**src/rtl/rdc_pkg.sv**
```systemverilog
// Shared types and sizing helpers for the RDC interrupt event logger.
package rdc_pkg;

    localparam int N_CORES_DEF     = 2;
    localparam int CORE_EVENTS_DEF = 4;
    localparam int TS_WIDTH_DEF    = 32;

    // Width of a flat flag index; a single flag still needs one bit.
    function automatic int id_width(input int n_flags);
        return (n_flags > 1) ? $clog2(n_flags) : 1;
    endfunction

    localparam int N_FLAGS_DEF  = N_CORES_DEF * CORE_EVENTS_DEF;
    localparam int ID_WIDTH_DEF = id_width(N_FLAGS_DEF);

    typedef struct packed {
        logic [ID_WIDTH_DEF-1:0] id;
        logic [TS_WIDTH_DEF-1:0] ts;
    } rdc_log_entry_t;

endpackage

```
**src/rtl/rdc_log_fifo.sv**
```systemverilog
// First-word-fall-through log FIFO; push into a full FIFO is accepted only
// when a pop frees the head slot in the same cycle.
module rdc_log_fifo import rdc_pkg::*; #(
    parameter int  DEPTH   = 8,
    parameter type entry_t = rdc_log_entry_t,
    localparam int AW      = $clog2(DEPTH)
) (
    input  logic          clk_i,
    input  logic          rstn_i,
    input  logic          flush_i,
    input  logic          push_i,
    input  entry_t        push_data_i,
    input  logic          pop_i,
    output entry_t        head_o,
    output logic          empty_o,
    output logic          full_o,
    output logic [AW:0]   count_o
);

    entry_t      mem_q [DEPTH];
    logic [AW:0] wr_ptr_q, rd_ptr_q;
    logic        do_push, do_pop;

    assign count_o = wr_ptr_q - rd_ptr_q;
    assign empty_o = (count_o == '0);
    assign full_o  = count_o[AW];
    assign do_pop  = pop_i & ~empty_o;
    assign do_push = push_i & (~full_o | do_pop);
    assign head_o  = empty_o ? '0 : mem_q[rd_ptr_q[AW-1:0]];

    // NOTE: sequential state is assigned with <= so every flop samples pre-edge values.
    always_ff @(posedge clk_i or negedge rstn_i) begin
        if (!rstn_i) begin
            wr_ptr_q <= '0;
            rd_ptr_q <= '0;
        end else if (flush_i) begin
            wr_ptr_q <= '0;
            rd_ptr_q <= '0;
        end else begin
            if (do_push) wr_ptr_q <= wr_ptr_q + 1'b1;
            if (do_pop)  rd_ptr_q <= rd_ptr_q + 1'b1;
        end
    end

    // NOTE: storage has no reset; the pointers define validity and head_o is masked when empty.
    always_ff @(posedge clk_i) begin
        if (do_push && !flush_i) mem_q[wr_ptr_q[AW-1:0]] <= push_data_i;
    end

endmodule

```
**src/rtl/rdc_irq_logger.sv**
```systemverilog
// Turns rising RDC overrun flags into time-stamped log entries, one per
// flag, drained by software through a FWFT FIFO with a level interrupt.
module rdc_irq_logger import rdc_pkg::*; #(
    parameter int  N_CORES     = N_CORES_DEF,
    parameter int  CORE_EVENTS = CORE_EVENTS_DEF,
    parameter int  TS_WIDTH    = TS_WIDTH_DEF,
    parameter int  FIFO_DEPTH  = 8,
    parameter int  DROP_WIDTH  = 8,
    localparam int N_FLAGS     = N_CORES * CORE_EVENTS,
    localparam int ID_WIDTH    = id_width(N_FLAGS),
    localparam int CNT_WIDTH   = $clog2(FIFO_DEPTH) + 1
) (
    input  logic                  clk_i,
    input  logic                  rstn_i,
    input  logic                  enable_i,
    input  logic                  clear_i,
    input  logic [N_FLAGS-1:0]    irq_vector_i,
    output logic                  rd_valid_o,
    input  logic                  rd_ready_i,
    output logic [ID_WIDTH-1:0]   rd_id_o,
    output logic [TS_WIDTH-1:0]   rd_ts_o,
    output logic [CNT_WIDTH-1:0]  count_o,
    output logic                  overflow_o,
    output logic [DROP_WIDTH-1:0] drop_cnt_o,
    output logic                  irq_o
);

    localparam int INC_W = $clog2(N_FLAGS + 2);
    localparam int SUM_W = DROP_WIDTH + INC_W;

    typedef struct packed {
        logic [ID_WIDTH-1:0] id;
        logic [TS_WIDTH-1:0] ts;
    } entry_t;

    logic [TS_WIDTH-1:0]   ts_q, ts_d;
    logic [N_FLAGS-1:0]    prev_q, prev_d, pend_q, pend_d;
    logic [N_FLAGS-1:0]    new_edge, merge, sel;
    logic [TS_WIDTH-1:0]   ts_cap_q [N_FLAGS];
    logic [ID_WIDTH-1:0]   sel_id;
    logic                  push_req, accepted, discard, pop;
    logic                  fifo_full, fifo_empty;
    logic                  overflow_q, overflow_d;
    logic [DROP_WIDTH-1:0] drop_q, drop_d;
    logic [INC_W-1:0]      inc;
    logic [SUM_W-1:0]      drop_sum;
    entry_t                push_entry, head;

    assign rd_valid_o = ~fifo_empty;
    assign irq_o      = rd_valid_o;
    assign pop        = rd_valid_o & rd_ready_i;
    assign rd_id_o    = head.id;
    assign rd_ts_o    = head.ts;
    assign overflow_o = overflow_q;
    assign drop_cnt_o = drop_q;

    always_comb begin
        // NOTE: every signal gets a default first so no path can infer a latch.
        new_edge = enable_i ? (irq_vector_i & ~prev_q) : '0;
        merge    = new_edge & pend_q;
        // Isolate the lowest set pending bit: that flag is serialized this cycle.
        sel      = pend_q & (~pend_q + N_FLAGS'(1));
        sel_id   = '0;
        for (int k = N_FLAGS - 1; k >= 0; k--) begin
            if (pend_q[k]) sel_id = ID_WIDTH'(k);
        end

        push_req   = enable_i & ~clear_i & (|pend_q);
        accepted   = push_req & (~fifo_full | pop);
        discard    = push_req & ~accepted;
        push_entry = '{id: sel_id, ts: ts_cap_q[sel_id]};

        inc = INC_W'(discard);
        for (int k = 0; k < N_FLAGS; k++) begin
            inc = inc + INC_W'(merge[k]);
        end
        drop_sum = SUM_W'(drop_q) + SUM_W'(inc);

        prev_d = enable_i ? irq_vector_i : '0;
        if (clear_i || !enable_i) pend_d = '0;
        else                      pend_d = (pend_q & ~sel) | (new_edge & ~pend_q);

        if (clear_i)       ts_d = '0;
        else if (enable_i) ts_d = ts_q + 1'b1;
        else               ts_d = ts_q;

        if (clear_i) begin
            overflow_d = 1'b0;
            drop_d     = '0;
        end else begin
            overflow_d = overflow_q | discard;
            drop_d     = (drop_sum[SUM_W-1:DROP_WIDTH] != '0) ? '1 : drop_sum[DROP_WIDTH-1:0];
        end
    end

    always_ff @(posedge clk_i or negedge rstn_i) begin
        if (!rstn_i) begin
            ts_q       <= '0;
            prev_q     <= '0;
            pend_q     <= '0;
            overflow_q <= 1'b0;
            drop_q     <= '0;
        end else begin
            ts_q       <= ts_d;
            prev_q     <= prev_d;
            pend_q     <= pend_d;
            overflow_q <= overflow_d;
            drop_q     <= drop_d;
        end
    end

    // A merged edge keeps the timestamp of the edge that is still waiting.
    always_ff @(posedge clk_i or negedge rstn_i) begin
        if (!rstn_i) begin
            for (int k = 0; k < N_FLAGS; k++) ts_cap_q[k] <= '0;
        end else begin
            for (int k = 0; k < N_FLAGS; k++) begin
                if (new_edge[k] && !pend_q[k]) ts_cap_q[k] <= ts_q;
            end
        end
    end

    rdc_log_fifo #(
        .DEPTH   (FIFO_DEPTH),
        .entry_t (entry_t)
    ) u_fifo (
        .clk_i       (clk_i),
        .rstn_i      (rstn_i),
        .flush_i     (clear_i),
        .push_i      (accepted),
        .push_data_i (push_entry),
        .pop_i       (pop),
        .head_o      (head),
        .empty_o     (fifo_empty),
        .full_o      (fifo_full),
        .count_o     (count_o)
    );

endmodule
```
**config.mk**
```make
export PLATFORM = ihp-sg13g2
export DESIGN_NAME = rdc_irq_logger
export DESIGN_NICKNAME = d
export VERILOG_FILES = /design/src/rtl/rdc_pkg.sv /design/src/rtl/rdc_log_fifo.sv /design/src/rtl/rdc_irq_logger.sv
export SDC_FILE = /design/constraint.sdc
export NUM_CORES = 1
export LEC_CHECK = 0
export BUFFER_PORTS_ARGS = -buffer_cell sg13g2_buf_2
export CELL_PAD_IN_SITES_DETAIL_PLACEMENT = 2
export CELL_PAD_IN_SITES_GLOBAL_PLACEMENT = 2
export CORE_MARGIN = 20
export CORE_UTILIZATION = 40
export DETAILED_ROUTE_END_ITERATION = 10
export HOLD_SLACK_MARGIN = 0.05
export PLACE_DENSITY = 0.75
export SYNTH_ARGS = -nofsm -noshare
export SYNTH_HDL_FRONTEND = slang
export SYNTH_SLANG_ARGS = --single-unit
```
**constraint.sdc**
```tcl
create_clock -name clk_i -period 6.7 [get_ports clk_i]
set_clock_uncertainty 0.1 [all_clocks]
set_input_delay 0.67 -clock clk_i [delete_from_list [all_inputs] [get_ports clk_i]]
set_output_delay 0.67 -clock clk_i [all_outputs]
set_load 0.005 [all_outputs]
```
# Yosys cells after proc, flatten, opt, wreduce, memory -nomap -nowiden

Memory sizes are Yosys's and may differ from the RTL's.
Index checks and enable logic that the tools add are counted.

Output and inout port bits: 50
RAM bits: 280
Bits of input ports: 13
Bits in registers: 321
Logic and storage cells: 107
Memories kept: 1

Add/sub/neg operators: 14
Reduce and logical (&&, ||, !) cells: 26
Bitwise logic cells: 24
Magnitude comparators: 1
Mux-type cells: 26

Memories:

| memory       | depth | bits a word | read ports | clocked after memory_dff | write ports | RTL line           | RTL |
|---|---|---|---|---|---|---|---|
| u_fifo.mem_q | 8     | 35          | 1          | 0                        | 1           | rdc_log_fifo.sv:20 | `entry_t mem_q [DEPTH];` |

Operators by type and width:

| operator                                                  | count |
|---|---|
| 2-to-1 mux 32 bit                                         | 4 |
| binary-select mux 32 bit (select 3 bit)                   | 1 |
| AND 8 bit                                                 | 5 |
| 2-to-1 mux 8 bit                                          | 5 |
| 2-to-1 mux 35 bit                                         | 1 |
| adder 32 x 1 -> 32 bit (second input constant)            | 1 |
| 2-to-1 mux 3 bit                                          | 8 |
| inverter 8 bit                                            | 3 |
| adder 4 x 1 -> 4 bit                                      | 5 |
| 2-to-1 mux 4 bit                                          | 4 |
| zero test 1 bit                                           | 10 |
| adder 8 x 4 -> 9 bit                                      | 1 |
| logical AND 1 bit                                         | 9 |
| adder 4 x 1 -> 4 bit (second input constant)              | 2 |
| adder 8 x 1 -> 8 bit (second input constant)              | 1 |
| OR 8 bit                                                  | 1 |
| OR reduction 8 bit                                        | 1 |
| AND 1 bit                                                 | 7 |
| nonzero test 2 bit                                        | 3 |
| adder 3 x 1 -> 4 bit                                      | 1 |
| greater-or-equal comparator 4 bit (second input constant) | 1 |
| zero test 4 bit                                           | 1 |
| inverter 1 bit                                            | 4 |
| inverter 3 -> 4 bit                                       | 1 |
| 7 further kinds                                           | 11 |

# Depth between registers and ports, before layout

Gate-level depths: netlist of run 1.

Depth in word-level cells: 20
Depth in mapped cells: 17
Mapped depth without buffers: 11

# Cells and area by module

A second synthesis of run 1 with hierarchy kept.

Cells, all modules: 1,991
Area total of the unflattened synthesis: 51,597.8 um2

Modules (own cells, without submodules):

| module         | cells an instance | sequential area each (um2) | times used | area each (um2) |
|---|---|---|---|---|
| rdc_irq_logger | 1,064             | 15,333.5                   | 1          | 26,766.0 |
| rdc_log_fifo   | 927               | 14,108.8                   | 1          | 24,831.9 |

# Worst setup path after synthesis of run 1

No wires, ideal clock.

Path kind: input to register
Start point: input port enable_i
End point: register drop_q[0], in the netlist drop_cnt_o[0]
Stages: 16
Required time: 6.472 ns
Data arrival time: 2.463 ns
Slack: 4.009 ns
Library setup time: 0.128 ns
Buffers on the path: 5
Cell sequence: buf_4 nand3b_1 buf_2 or3_1 buf_2 and4_1 nor4_2 xnor2_1 xnor2_1 a221oi_1 a21o_1 a221oi_1 buf_4 nand4_1 buf_4 o21ai_1

Longest elaborated chain between the ends: 17
Elaborated cells on any way between the ends: 19
Classes of those cells: 9 x add/sub; 3 x mux; 6 x bitwise; 1 x reduce/logical

Ends and longest elaborated chain:

| what                              | RTL line              | RTL |
|---|---|---|
| start: declaration                | rdc_irq_logger.sv:15  | `input logic enable_i,` |
| AND 1 bit (2 in a row)            | rdc_irq_logger.sv:68  | `push_req = enable_i & ~clear_i & (\|pend_q);` |
| AND 1 bit                         | rdc_irq_logger.sv:69  | `accepted = push_req & (~fifo_full \| pop);` |
| inverter 1 bit                    | rdc_irq_logger.sv:70  | `discard = push_req & ~accepted;` |
| AND 1 bit                         | rdc_irq_logger.sv:70  |  |
| adder 1 x 1 -> 2 bit              | rdc_irq_logger.sv:75  | `inc = inc + INC_W'(merge[k]);` |
| adder 2 x 1 -> 3 bit              | rdc_irq_logger.sv:75  |  |
| adder 3 x 1 -> 4 bit              | rdc_irq_logger.sv:75  |  |
| adder 4 x 1 -> 4 bit (4 in a row) | rdc_irq_logger.sv:75  |  |
| adder 4 x 1 -> 4 bit (*)          | rdc_irq_logger.sv:75  |  |
| adder 8 x 4 -> 9 bit (*)          | rdc_irq_logger.sv:77  | `drop_sum = SUM_W'(drop_q) + SUM_W'(inc);` |
| nonzero test 4 bit                | rdc_irq_logger.sv:92  | `drop_d = (drop_sum[SUM_W-1:DROP_WIDTH] != '0) ? '1 : drop_sum[DROP_WIDTH-1:0];` |
| 2-to-1 mux 8 bit (*)              | rdc_irq_logger.sv:92  |  |
| 2-to-1 mux 8 bit (*)              | rdc_irq_logger.sv:87  | `if (clear_i) begin` |
| net drop_d[0]                     | rdc_irq_logger.sv:44  | `logic [DROP_WIDTH-1:0] drop_q, drop_d;` |
| end signal: assignment            | rdc_irq_logger.sv:108 | `drop_q <= drop_d;` |
| end: declaration                  | rdc_irq_logger.sv:44  |  |

Mark *: on every way through the listed nets, which the timed path passes. The rest lies on a longest branch.
A chain may end at the register's enable or synchronous reset.

# Worst setup path in the final report of run 1

Start point: register u_fifo.rd_ptr_q[0]
End point: output port rd_ts_o[17]

Longest elaborated chain between the ends: 3
Elaborated cells on any way between the ends: 4
Classes of those cells: 1 x add/sub; 1 x mux; 1 x reduce/logical; 1 x memory

Ends and longest elaborated chain:

| what                     | RTL line             | RTL |
|---|---|---|
| start: declaration       | rdc_log_fifo.sv:21   | `logic [AW:0] wr_ptr_q, rd_ptr_q;` |
| start signal: assignment | rdc_log_fifo.sv:41   | `if (do_pop) rd_ptr_q <= rd_ptr_q + 1'b1;` |
| subtractor 4 bit         | rdc_log_fifo.sv:24   | `assign count_o = wr_ptr_q - rd_ptr_q;` |
| zero test 4 bit          | rdc_log_fifo.sv:25   | `assign empty_o = (count_o == '0);` |
| 2-to-1 mux 35 bit (*)    | rdc_log_fifo.sv:29   | `assign head_o = empty_o ? '0 : mem_q[rd_ptr_q[AW-1:0]];` |
| end: declaration         | rdc_irq_logger.sv:21 | `output logic [TS_WIDTH-1:0] rd_ts_o,` |

Mark *: on every way between the ends. The rest lies on a longest branch, timed or not.

==> out/summary.txt, run 1 <==
worst hold-check path type - reg2reg
area growth from synthesis to layout - 13.8%
Clock Sinks - 601
Slew HR - 0.651
CORE AREA - 125000 µm²
TritonCTS clock tree - done
Remaining DRCs - 0
Max rail drop VDD - 0.00239 V
total CTS buffers - 93
Synthesis Warnings - 1
endpoints failing hold - 0
Sw Share - 0.162
clock share of power - 0.356
CTS root buffer - buf_16
CP endpoint kind - output pin
worst skew pair latency - 340 ps
clock buffer depth - 3
Worst Path Class, Setup - reg2out
CTS resizes - 0
Mapped Cells - 1992
register area share after synthesis - 0.579
vias in the first global route - 18900
final WL - 95900 µm
max-slew violation count - 0
synth top area cells - dfrbpq_1 (58%), mux2_1 (20%), mux4_1 (10%), buf_1 (2.9%), nor2_1 (1.5%)
Distinct cells, synth - 34
row count - 93
top cell type by total area after synthesis - dfrbpq_1
Net Sw Power - 0.00147 W
num ports - 63
Cell Area, Synth - 50900 µm²
Main synth FF type - dfrbpq_1
CP max FO - 8
fraction of layout cells with a size suffix above 1 - 0.0674
max-fanout violation count - 1
# Max-Cap Violations - 0
GRT overflow - 0
outcome - finished with violations
Routed Antenna Nets - 0
fmax - 231 MHz
crit-path cells - buf_1 -> buf_1 -> buf_1 -> buf_1 -> buf_1 -> buf_1 -> buf_1 -> mux4_1 -> nor2b_1 -> a21oi_1 -> nor2_1 -> buf_2
I/O Buffers - 62
Buf+Inv Stages, Crit Path - 8
Synth Area per Inst - 25.5 µm²
Worst Path Required - 5930 ps
delay-heaviest family, CP - buffers and inverters
CP max stage delay - 390 ps
flops & latches, synth - 601
effective utilization at floorplan - 0.406
commonest non-fill, non-tap cells in the layout - dfrbpq_1 (601), mux2_1 (563), tiehi (280)
Die X - 397 µm
final setup vio count - 0
Crit path arrival time - 3560 ps
RSZ-0062 raised after global routing - no
Comb pwr share - 0.099
Int Pwr - 0.00757 W
Via Count - 16300
failing checks - fanout limit
leak pwr - 4550 nW
GRT Resource Usage Total - 0.0792
first-pass GRT wire length - 147000 µm
Worst path slowest cell - buf_1
Total Power - 0.00905 W
die height - 397 µm
Tap Count - 0
cts hold-fix bufs - 0
Final Wtd Congestion - 0.477
DRT iter0 DRCs - 525
total negative slack - 0 ps
initial antenna violation count - 0
vias per std cell - 6.65
pin count of the biggest net entering global routing - 17
Slew @ Worst Pin - 875 ps
commonest non-fill, non-tap cell in the layout - dfrbpq_1
crit share post-route - 0.646
H-tree depth - 4
Tmin final - 4330 ps
most used cell, CP - buf_1
TritonRoute pass-1 iters - 4
ant diodes - 0
dpl hpwl - 70500 µm
Synth top area share - 0.579
Post-CTS Setup Inserts - 0
sequential fraction of design power - 0.546
Clock transition at path regs - 20 ps
Pwr Density - 156 nW/µm²
DIE AREA - 157000 µm²
startpoint types - flop
WL/cell - 39.2 µm
layout net count - 2456
## cell families after synthesis
family | Yosys count | share of synthesized area
xor gates and xnor gates | 56 | 0.0160
buffers and inverters | 261 | 0.0381
AOI/OAI and AO/OA | 98 | 0.0191
and+or+nand+nor | 278 | 0.0471
muxes | 697 | 0.301
other | 1 | 0.000143
DFF | 601 | 0.579
## path summary, 6_finish.rpt
path                                          start                   to  slack, ps  cells past startpoint
max in group asynchronous                    rstn_i        ts_cap_q[110]       4580                      7
worst max-delay path             u_fifo.rd_ptr_q[0]          rd_ts_o[17]       2370                     12
min in group asynchronous                    rstn_i        drop_cnt_o[6]        650                      2
worst min-delay path            u_fifo.mem_q[3][33]  u_fifo.mem_q[3][33]        190                      2
worst min register to register  u_fifo.mem_q[3][33]  u_fifo.mem_q[3][33]        190                      2
worst max register to register   u_fifo.rd_ptr_q[0]  u_fifo.mem_q[4][17]       3590                     12
## cell usage after synthesis (2+ instances only)
cell and count:
nand3_1 24, nor4_2 2, nor3_1 15, buf_1 205, mux4_1 134, a21o_1 8, o21ai_1 24, dfrbpq_1 601
buf_4 9, and4_1 8, or3_1 3, xnor2_1 36, nand4_1 5, xor2_1 20, a21oi_1 55, and2_1 17
nor2b_1 44, a22oi_1 2, nor2_1 108, nor4_1 2, nand2_1 29, mux2_1 563, or2_1 7, inv_1 33
nand3b_1 3, buf_2 12, a221oi_1 9, and3_1 3, nand2b_1 6
## metal layers
| layer | part of all wire | wire length [µm] | track usage | up-vias |
|---|---|---|---|---|
| Metal5 | 0.00010 | 10 | 0 | - |
| Metal4 | 0.0054 | 515 | 0.000292 | 4 |
| Metal3 | 0.44 | 42100 | 0.128 | 77 |
| Metal2 | 0.56 | 53300 | 0.195 | 7832 |
| Metal1 | - | - | - | 8366 |
## flip-flops by register name, summed over array words and instances (netlist names)
register	flops
u_fifo.rd_ptr_q	4
prev_q	8
ts_q	32
u_fifo.mem_q	280
u_fifo.wr_ptr_q	4
drop_cnt_o	8
overflow_o	1
ts_cap_q	256
pend_q	8
## power by group through the flow
| stage | sequential, W | combinational, W | clock, W |
|---|---|---|---|
| floorplan | 0.00497 | 0.000711 | 0 |
| global placement | 0.00497 | 0.000896 | 0 |
| detailed placement | 0.00497 | 0.000905 | 0 |
| CTS | 0.00494 | 0.000908 | 0.00325 |
| global route | 0.00494 | 0.000956 | 0.00337 |
| finish | 0.00494 | 0.000895 | 0.00322 |
## layout make-up
| cell class | count | area (µm²) |
|---|---|---|
| fill | 7147 | 67300 |
| sequential | 601 | 29400 |
| multi-input combinational | 1129 | 19500 |
| clock buffer | 98 | 4450 |
| timing repair buffer | 304 | 2320 |
| tie | 280 | 2030 |
| inverter | 34 | 187 |
| clock inverter | 1 | 5.44 |
## worst min-delay path, stage by stage, from the launching register on
cell and delay (ps):
dfrbpq_1 170, nand2_1 40, o21ai_1 40
## metrics by stage
step	setup slack [ps]	hold slack [ps]	util	instance area [µm²]	std cells
after floorplan	4010	162	-	52900	2271
after global placement	2730	175	0.427	53500	2348
after detailed placement	2660	185	0.427	53500	2348
after CTS	2240	192	0.463	57900	2447
after global routing	2060	211	0.463	57900	2447
final	2370	191	0.463	57900	2447
(Power assumes the default switching activity.)
==> run 2: changes to the inputs <==
- clock period: 6.7 -> 4 ns (I/O delays scaled with it)
==> out/summary.txt, run 2 (same netlist as run 1, synthesis figures left out) <==
RSZ-0062 raised after global routing - no
initial antenna violation count - 0
layout net count - 2469
commonest non-fill, non-tap cells in the layout - dfrbpq_1 (601), mux2_1 (563), tiehi (280)
startpoint types - flop
Pwr Density - 261 nW/µm²
dpl hpwl - 70700 µm
WL/cell - 38.9 µm
fmax - 304 MHz
# Max-Cap Violations - 0
DIE AREA - 157000 µm²
Worst Path Required - 3500 ps
dpl cells - 2361
DP Area - 53600 µm²
RR Startpoint - u_fifo.rd_ptr_q[0]
Metal4 wire length - 403 µm
Post-CTS Setup Inserts - 0
max-slew violation count - 0
TritonRoute pass-1 iters - 4
max-fanout violation count - 1
Tap Count - 0
vias per std cell - 6.59
Metal2 Wirelength - 54300 µm
Slew @ Worst Pin - 1050 ps
endpoints failing hold - 0
row count - 93
effective utilization at floorplan - 0.406
GRT overflow - 0
number of fill cells - 7153
die height - 397 µm
commonest non-fill, non-tap cell in the layout - dfrbpq_1
DRT iter0 DRCs - 584
Via Count - 16200
GRT Resource Usage Total - 0.0787
global routing usage on Metal3 - 0.124
num ports - 63
failing checks - fanout limit
area of the multi-input gates - 19500 µm²
Clock transition at path regs - 20 ps
fin area - 58100 µm²
TritonCTS clock tree - done
crit share post-route - 0.824
I/O Buffers - 62
Max rail drop VDD - 0.00297 V
outcome - finished with violations
total CTS buffers - 93
ant diodes - 0
GR Util Metal4 - 0
worst hold stages - 2
GRT Max-Usage Layer - Metal2
Routed Metal3 length - 40900 µm
Clock Sinks - 601
area growth from synthesis to layout - 14.1%
CORE AREA - 125000 µm²
final WL - 95600 µm
CP endpoint kind - output pin
cts hold-fix bufs - 0
hold slack - 115 ps
r2r setup slk - 1170 ps
worst hold-check path type - in2reg
CTS root buffer - buf_16
RR Endpoint - drop_cnt_o[2]
fraction of layout cells with a size suffix above 1 - 0.0780
Crit path arrival time - 2790 ps
total negative slack - 0 ps
CP max FO - 8
Remaining DRCs - 0
Tmin final - 3290 ps
Hold Path End - prev_q[0]
worst skew pair latency - 340 ps
Routed Antenna Nets - 0
Final Wtd Congestion - 0.477
grt Metal2 use - 0.199
post-route insts no fill - 2460
leak pwr - 4550 nW
Slew HR - 0.583
vias in the first global route - 18800
final setup vio count - 0
clock buffer depth - 3
Hold Startpoint - enable_i
worst reg2reg path depth - 12
max reg flops - 280
sequential cell area - 29400 µm²
first-pass GRT wire length - 147000 µm
CTS resizes - 0
pin count of the biggest net entering global routing - 17
Die X - 397 µm
H-tree depth - 4
Worst Path Class, Setup - reg2out
run 2: changes by cell type in the layout (fill, tap and decap cells not counted), sizes merged:
cell	change
buf	+13
run 2: worst max-delay path: stages, from the launching register on:
cell and delay [ps]:
dfrbpq_1 170, buf_1 170, buf_1 290, buf_1 360, buf_1 390, buf_1 420, mux4_1 320, nor2b_1 80
a21oi_1 80, nor2_1 50, buf_2 100
run 2: layout make-up:
class                           count  share of cell area
Sequential cell                   601               0.507
Clock buffer                       98              0.0765
Multi-Input combinational cell   1129               0.336
Inverter                           34             0.00322
Clock inverter                      1           0.0000937
Tie cell                          280              0.0350
Timing Repair Buffer              317              0.0426
run 2: power by group:
part | internal [W] | total [W] | switching, W
sequential | 0.00824 | 0.00826 | 0.0000284
combinational | 0.000902 | 0.00152 | 0.000618
clock | 0.00356 | 0.00538 | 0.00182
run 2: stage by stage:
stage	power (W)	setup slack, ps	util
after detailed placement	0.00986	815	0.428
after global placement	0.00985	1020	0.428
final	0.0152	706	0.464
after CTS	0.0152	587	0.464
after floorplan	0.00951	1580	-
after global routing	0.0155	431	0.464
run 2: worst max path at each step:
stage	from	end	slack [ps]	depth (start not counted)
final	u_fifo.rd_ptr_q[0]	rd_ts_o[17]	710	10
after global routing	u_fifo.rd_ptr_q[0]	rd_ts_o[16]	430	10
after CTS	u_fifo.rd_ptr_q[0]	rd_ts_o[17]	590	10
after global placement	u_fifo.rd_ptr_q[0]	rd_ts_o[17]	1020	10
after floorplan	enable_i	drop_cnt_o[0]	1580	16
after detailed placement	enable_i	drop_cnt_o[2]	810	13
run 2: metal layers:
metal | vias up | part of all wire
Metal5 | - | 0
Metal2 | 7754 | 0.57
Metal1 | 8393 | -
Metal4 | 0 | 0.0042
Metal3 | 57 | 0.43
==> run 3: changes to the inputs <==
- ABC_AREA: default -> 1
- CORE_UTILIZATION: 40 -> 39
- PLACE_DENSITY: 0.75 -> 0.83
- clock period: 4 -> 2.9 ns (I/O delays scaled with it)
==> out/summary.txt, run 3 <==
DIE AREA - 163000 µm²
outcome - finished with violations
area growth from synthesis to layout - 16.8%
dpl cells - 3521
CTS root buffer - buf_16
Slew @ Worst Pin - 790 ps
register area share after synthesis - 0.573
Via Count - 23400
Distinct cells, synth - 33
Routed Antenna Nets - 0
final WL - 126000 µm
Synthesis Warnings - 1
WL/cell - 34.5 µm
post-route insts no fill - 3642
I/O Buffers - 62
# Max-Cap Violations - 0
DRT iter0 DRCs - 1132
Synth Area per Inst - 17.0 µm²
flops & latches, synth - 601
row count - 95
worst hold-check path type - reg2reg
dpl hpwl - 93100 µm
Synth top area share - 0.573
fraction of layout cells with a size suffix above 1 - 0.0664
commonest non-fill, non-tap cell in the layout - dfrbpq_1
Worst Path Required - 3010 ps
max reg flops - 280
fmax - 358 MHz
number of fill cells - 8171
clock buffer depth - 3
worst skew pair latency - 340 ps
H-tree depth - 4
top cell type by total area after synthesis - dfrbpq_1
Crit path arrival time - 2900 ps
Mapped Cells - 3018
Cell Area, Synth - 51400 µm²
TritonCTS clock tree - done
Routed Metal3 length - 50600 µm
Clock Sinks - 601
pin count of the biggest net entering global routing - 17
Max rail drop VDD - 0.00738 V
CP max FO - 6
hold slack - 188 ps
Metal4 wire length - 1980 µm
max-slew violation count - 0
GRT overflow - 0
CP endpoint kind - flop
Final Wtd Congestion - 0.455
startpoint types - input pin
Pwr Density - 365 nW/µm²
Tmin final - 2790 ps
Metal2 Wirelength - 73200 µm
vias per std cell - 6.43
total CTS buffers - 93
effective utilization at floorplan - 0.395
endpoints failing hold - 0
Remaining DRCs - 0
most frequent cells after synthesis - dfrbpq_1 (601), o21ai_1 (556), nand2_1 (457)
first-pass GRT wire length - 192000 µm
CORE AREA - 130000 µm²
Tap Count - 0
area of the multi-input gates - 18400 µm²
GRT Resource Usage Total - 0.100
TritonRoute pass-1 iters - 5
sequential cell area - 29400 µm²
r2r setup slk - 140 ps
Worst Path Class, Setup - in2reg
count leader, synth - dfrbpq_1
Main synth FF type - dfrbpq_1
Slew HR - 0.685
layout net count - 3651
ant diodes - 0
commonest non-fill, non-tap cells in the layout - dfrbpq_1 (601), o21ai_1 (556), nand2_1 (456)
Die X - 403 µm
Clock transition at path regs - 20 ps
vias in the first global route - 25100
synth top area cells - dfrbpq_1 (57%), o21ai_1 (9.8%), mux2_1 (6.8%), nand2_1 (6.5%), a21oi_1 (4.8%)
initial antenna violation count - 0
num ports - 63
final setup vio count - 0
die height - 403 µm
max-fanout violation count - 1
leak pwr - 4670 nW
crit share post-route - 0.962
failing checks - fanout limit
## run 3: cell types whose count changed in the layout (fill, tap and decap cells not counted), sizes merged, moves of 17 or more
cell,delta
o21ai,+532
buf,+197
a21o,+24
inv,+224
nand2,+438
mux2,-369
a21oi,+220
xnor2,-29
and2,-17
nor2b,-37
nand3,+81
mux4,-134
a221oi,+26
and3,+18
## run 3: critical path, stage by stage
cell and delay [ps]:
dlygate4sd3_1 350, buf_2 70, nand2_1 70, nor2_2 100
nand2_1 100, xor2_1 120, xnor2_1 130, xor2_1 180
nand3_1 110, buf_4 110, nand3_1 60, nand2_1 90
nand2_2 50, nand3_1 140, o21ai_1 180, nand2_2 80
nand2_2 50, nand2_2 60, nand2_2 50, nand3_1 140
nor3_2 140, buf_8 110, nor2_1 30, nor2_1 70
## run 3: power by group
group / total (W) / switching, W / internal (W)
Sequential: 0.0119 / 0.000137 / 0.0118
Combinational: 0.00253 / 0.00166 / 0.000865
Clock: 0.00746 / 0.00255 / 0.00491
Total: 0.0219 / 0.00435 / 0.0176
## run 3: cell type report
class / instances / area share
Clock inverter: 1 / 0.0000907
Timing Repair Buffer: 524 / 0.0711
Multi-Input combinational cell: 1880 / 0.307
Sequential cell: 601 / 0.490
Clock buffer: 98 / 0.0740
Tie cell: 280 / 0.0338
Inverter: 258 / 0.0239
## run 3: routing by layer
metal	track usage	share of wire	vias to the layer above
Metal1	-	-	11600
Metal4	0.000595	0.016	2
Metal2	0.265	0.58	11500
Metal5	0	0.000016	-
Metal3	0.146	0.40	290
## run 3: cell families after synthesis
logic type,Yosys count,share of synthesized area
AND/OR/NAND/NOR,754,0.116
AO/OA/AOI/OAI,915,0.168
flip-flops,601,0.573
multiplexers,194,0.0685
XOR/XNOR,17,0.00480
other,1,0.000141
buffers and inverters,536,0.0695
## run 3: worst paths after layout
path / start / endpoint / cells past startpoint
max: irq_vector_i[0] / drop_cnt_o[2] / 24
min: ts_cap_q[19] / ts_cap_q[19] / 2
max reg2reg: u_fifo.wr_ptr_q[2] / drop_cnt_o[2] / 24
min reg2reg: ts_cap_q[19] / ts_cap_q[19] / 2
max in group asynchronous: rstn_i / ts_cap_q[108] / 5
min in group asynchronous: rstn_i / ts_cap_q[90] / 1
## run 3: per-stage QoR
stage	power, W	setup WS [ps]	cell area (µm²)	util	setup TNS, ps
finish	0.0219	110	60000	0.461	0
global route	0.0226	-78.1	60000	0.461	-222
CTS	0.0220	23.3	59900	0.460	0
detailed placement	0.0145	-74.4	55300	0.424	-363
global placement	0.0144	163	55300	0.424	0
floorplan	0.0133	502	53400	-	0
## run 3: timing repair
action / in CTS / in global routing
setup buffers: 0 / 12
endpoints found under the hold margin: 9 / 0
hold buffers: 10 / 0
gates cloned: 0 / 0
pin swaps: 0 / 7
resized for setup: 1 / 5
endpoints found under the setup margin: 23 / 26
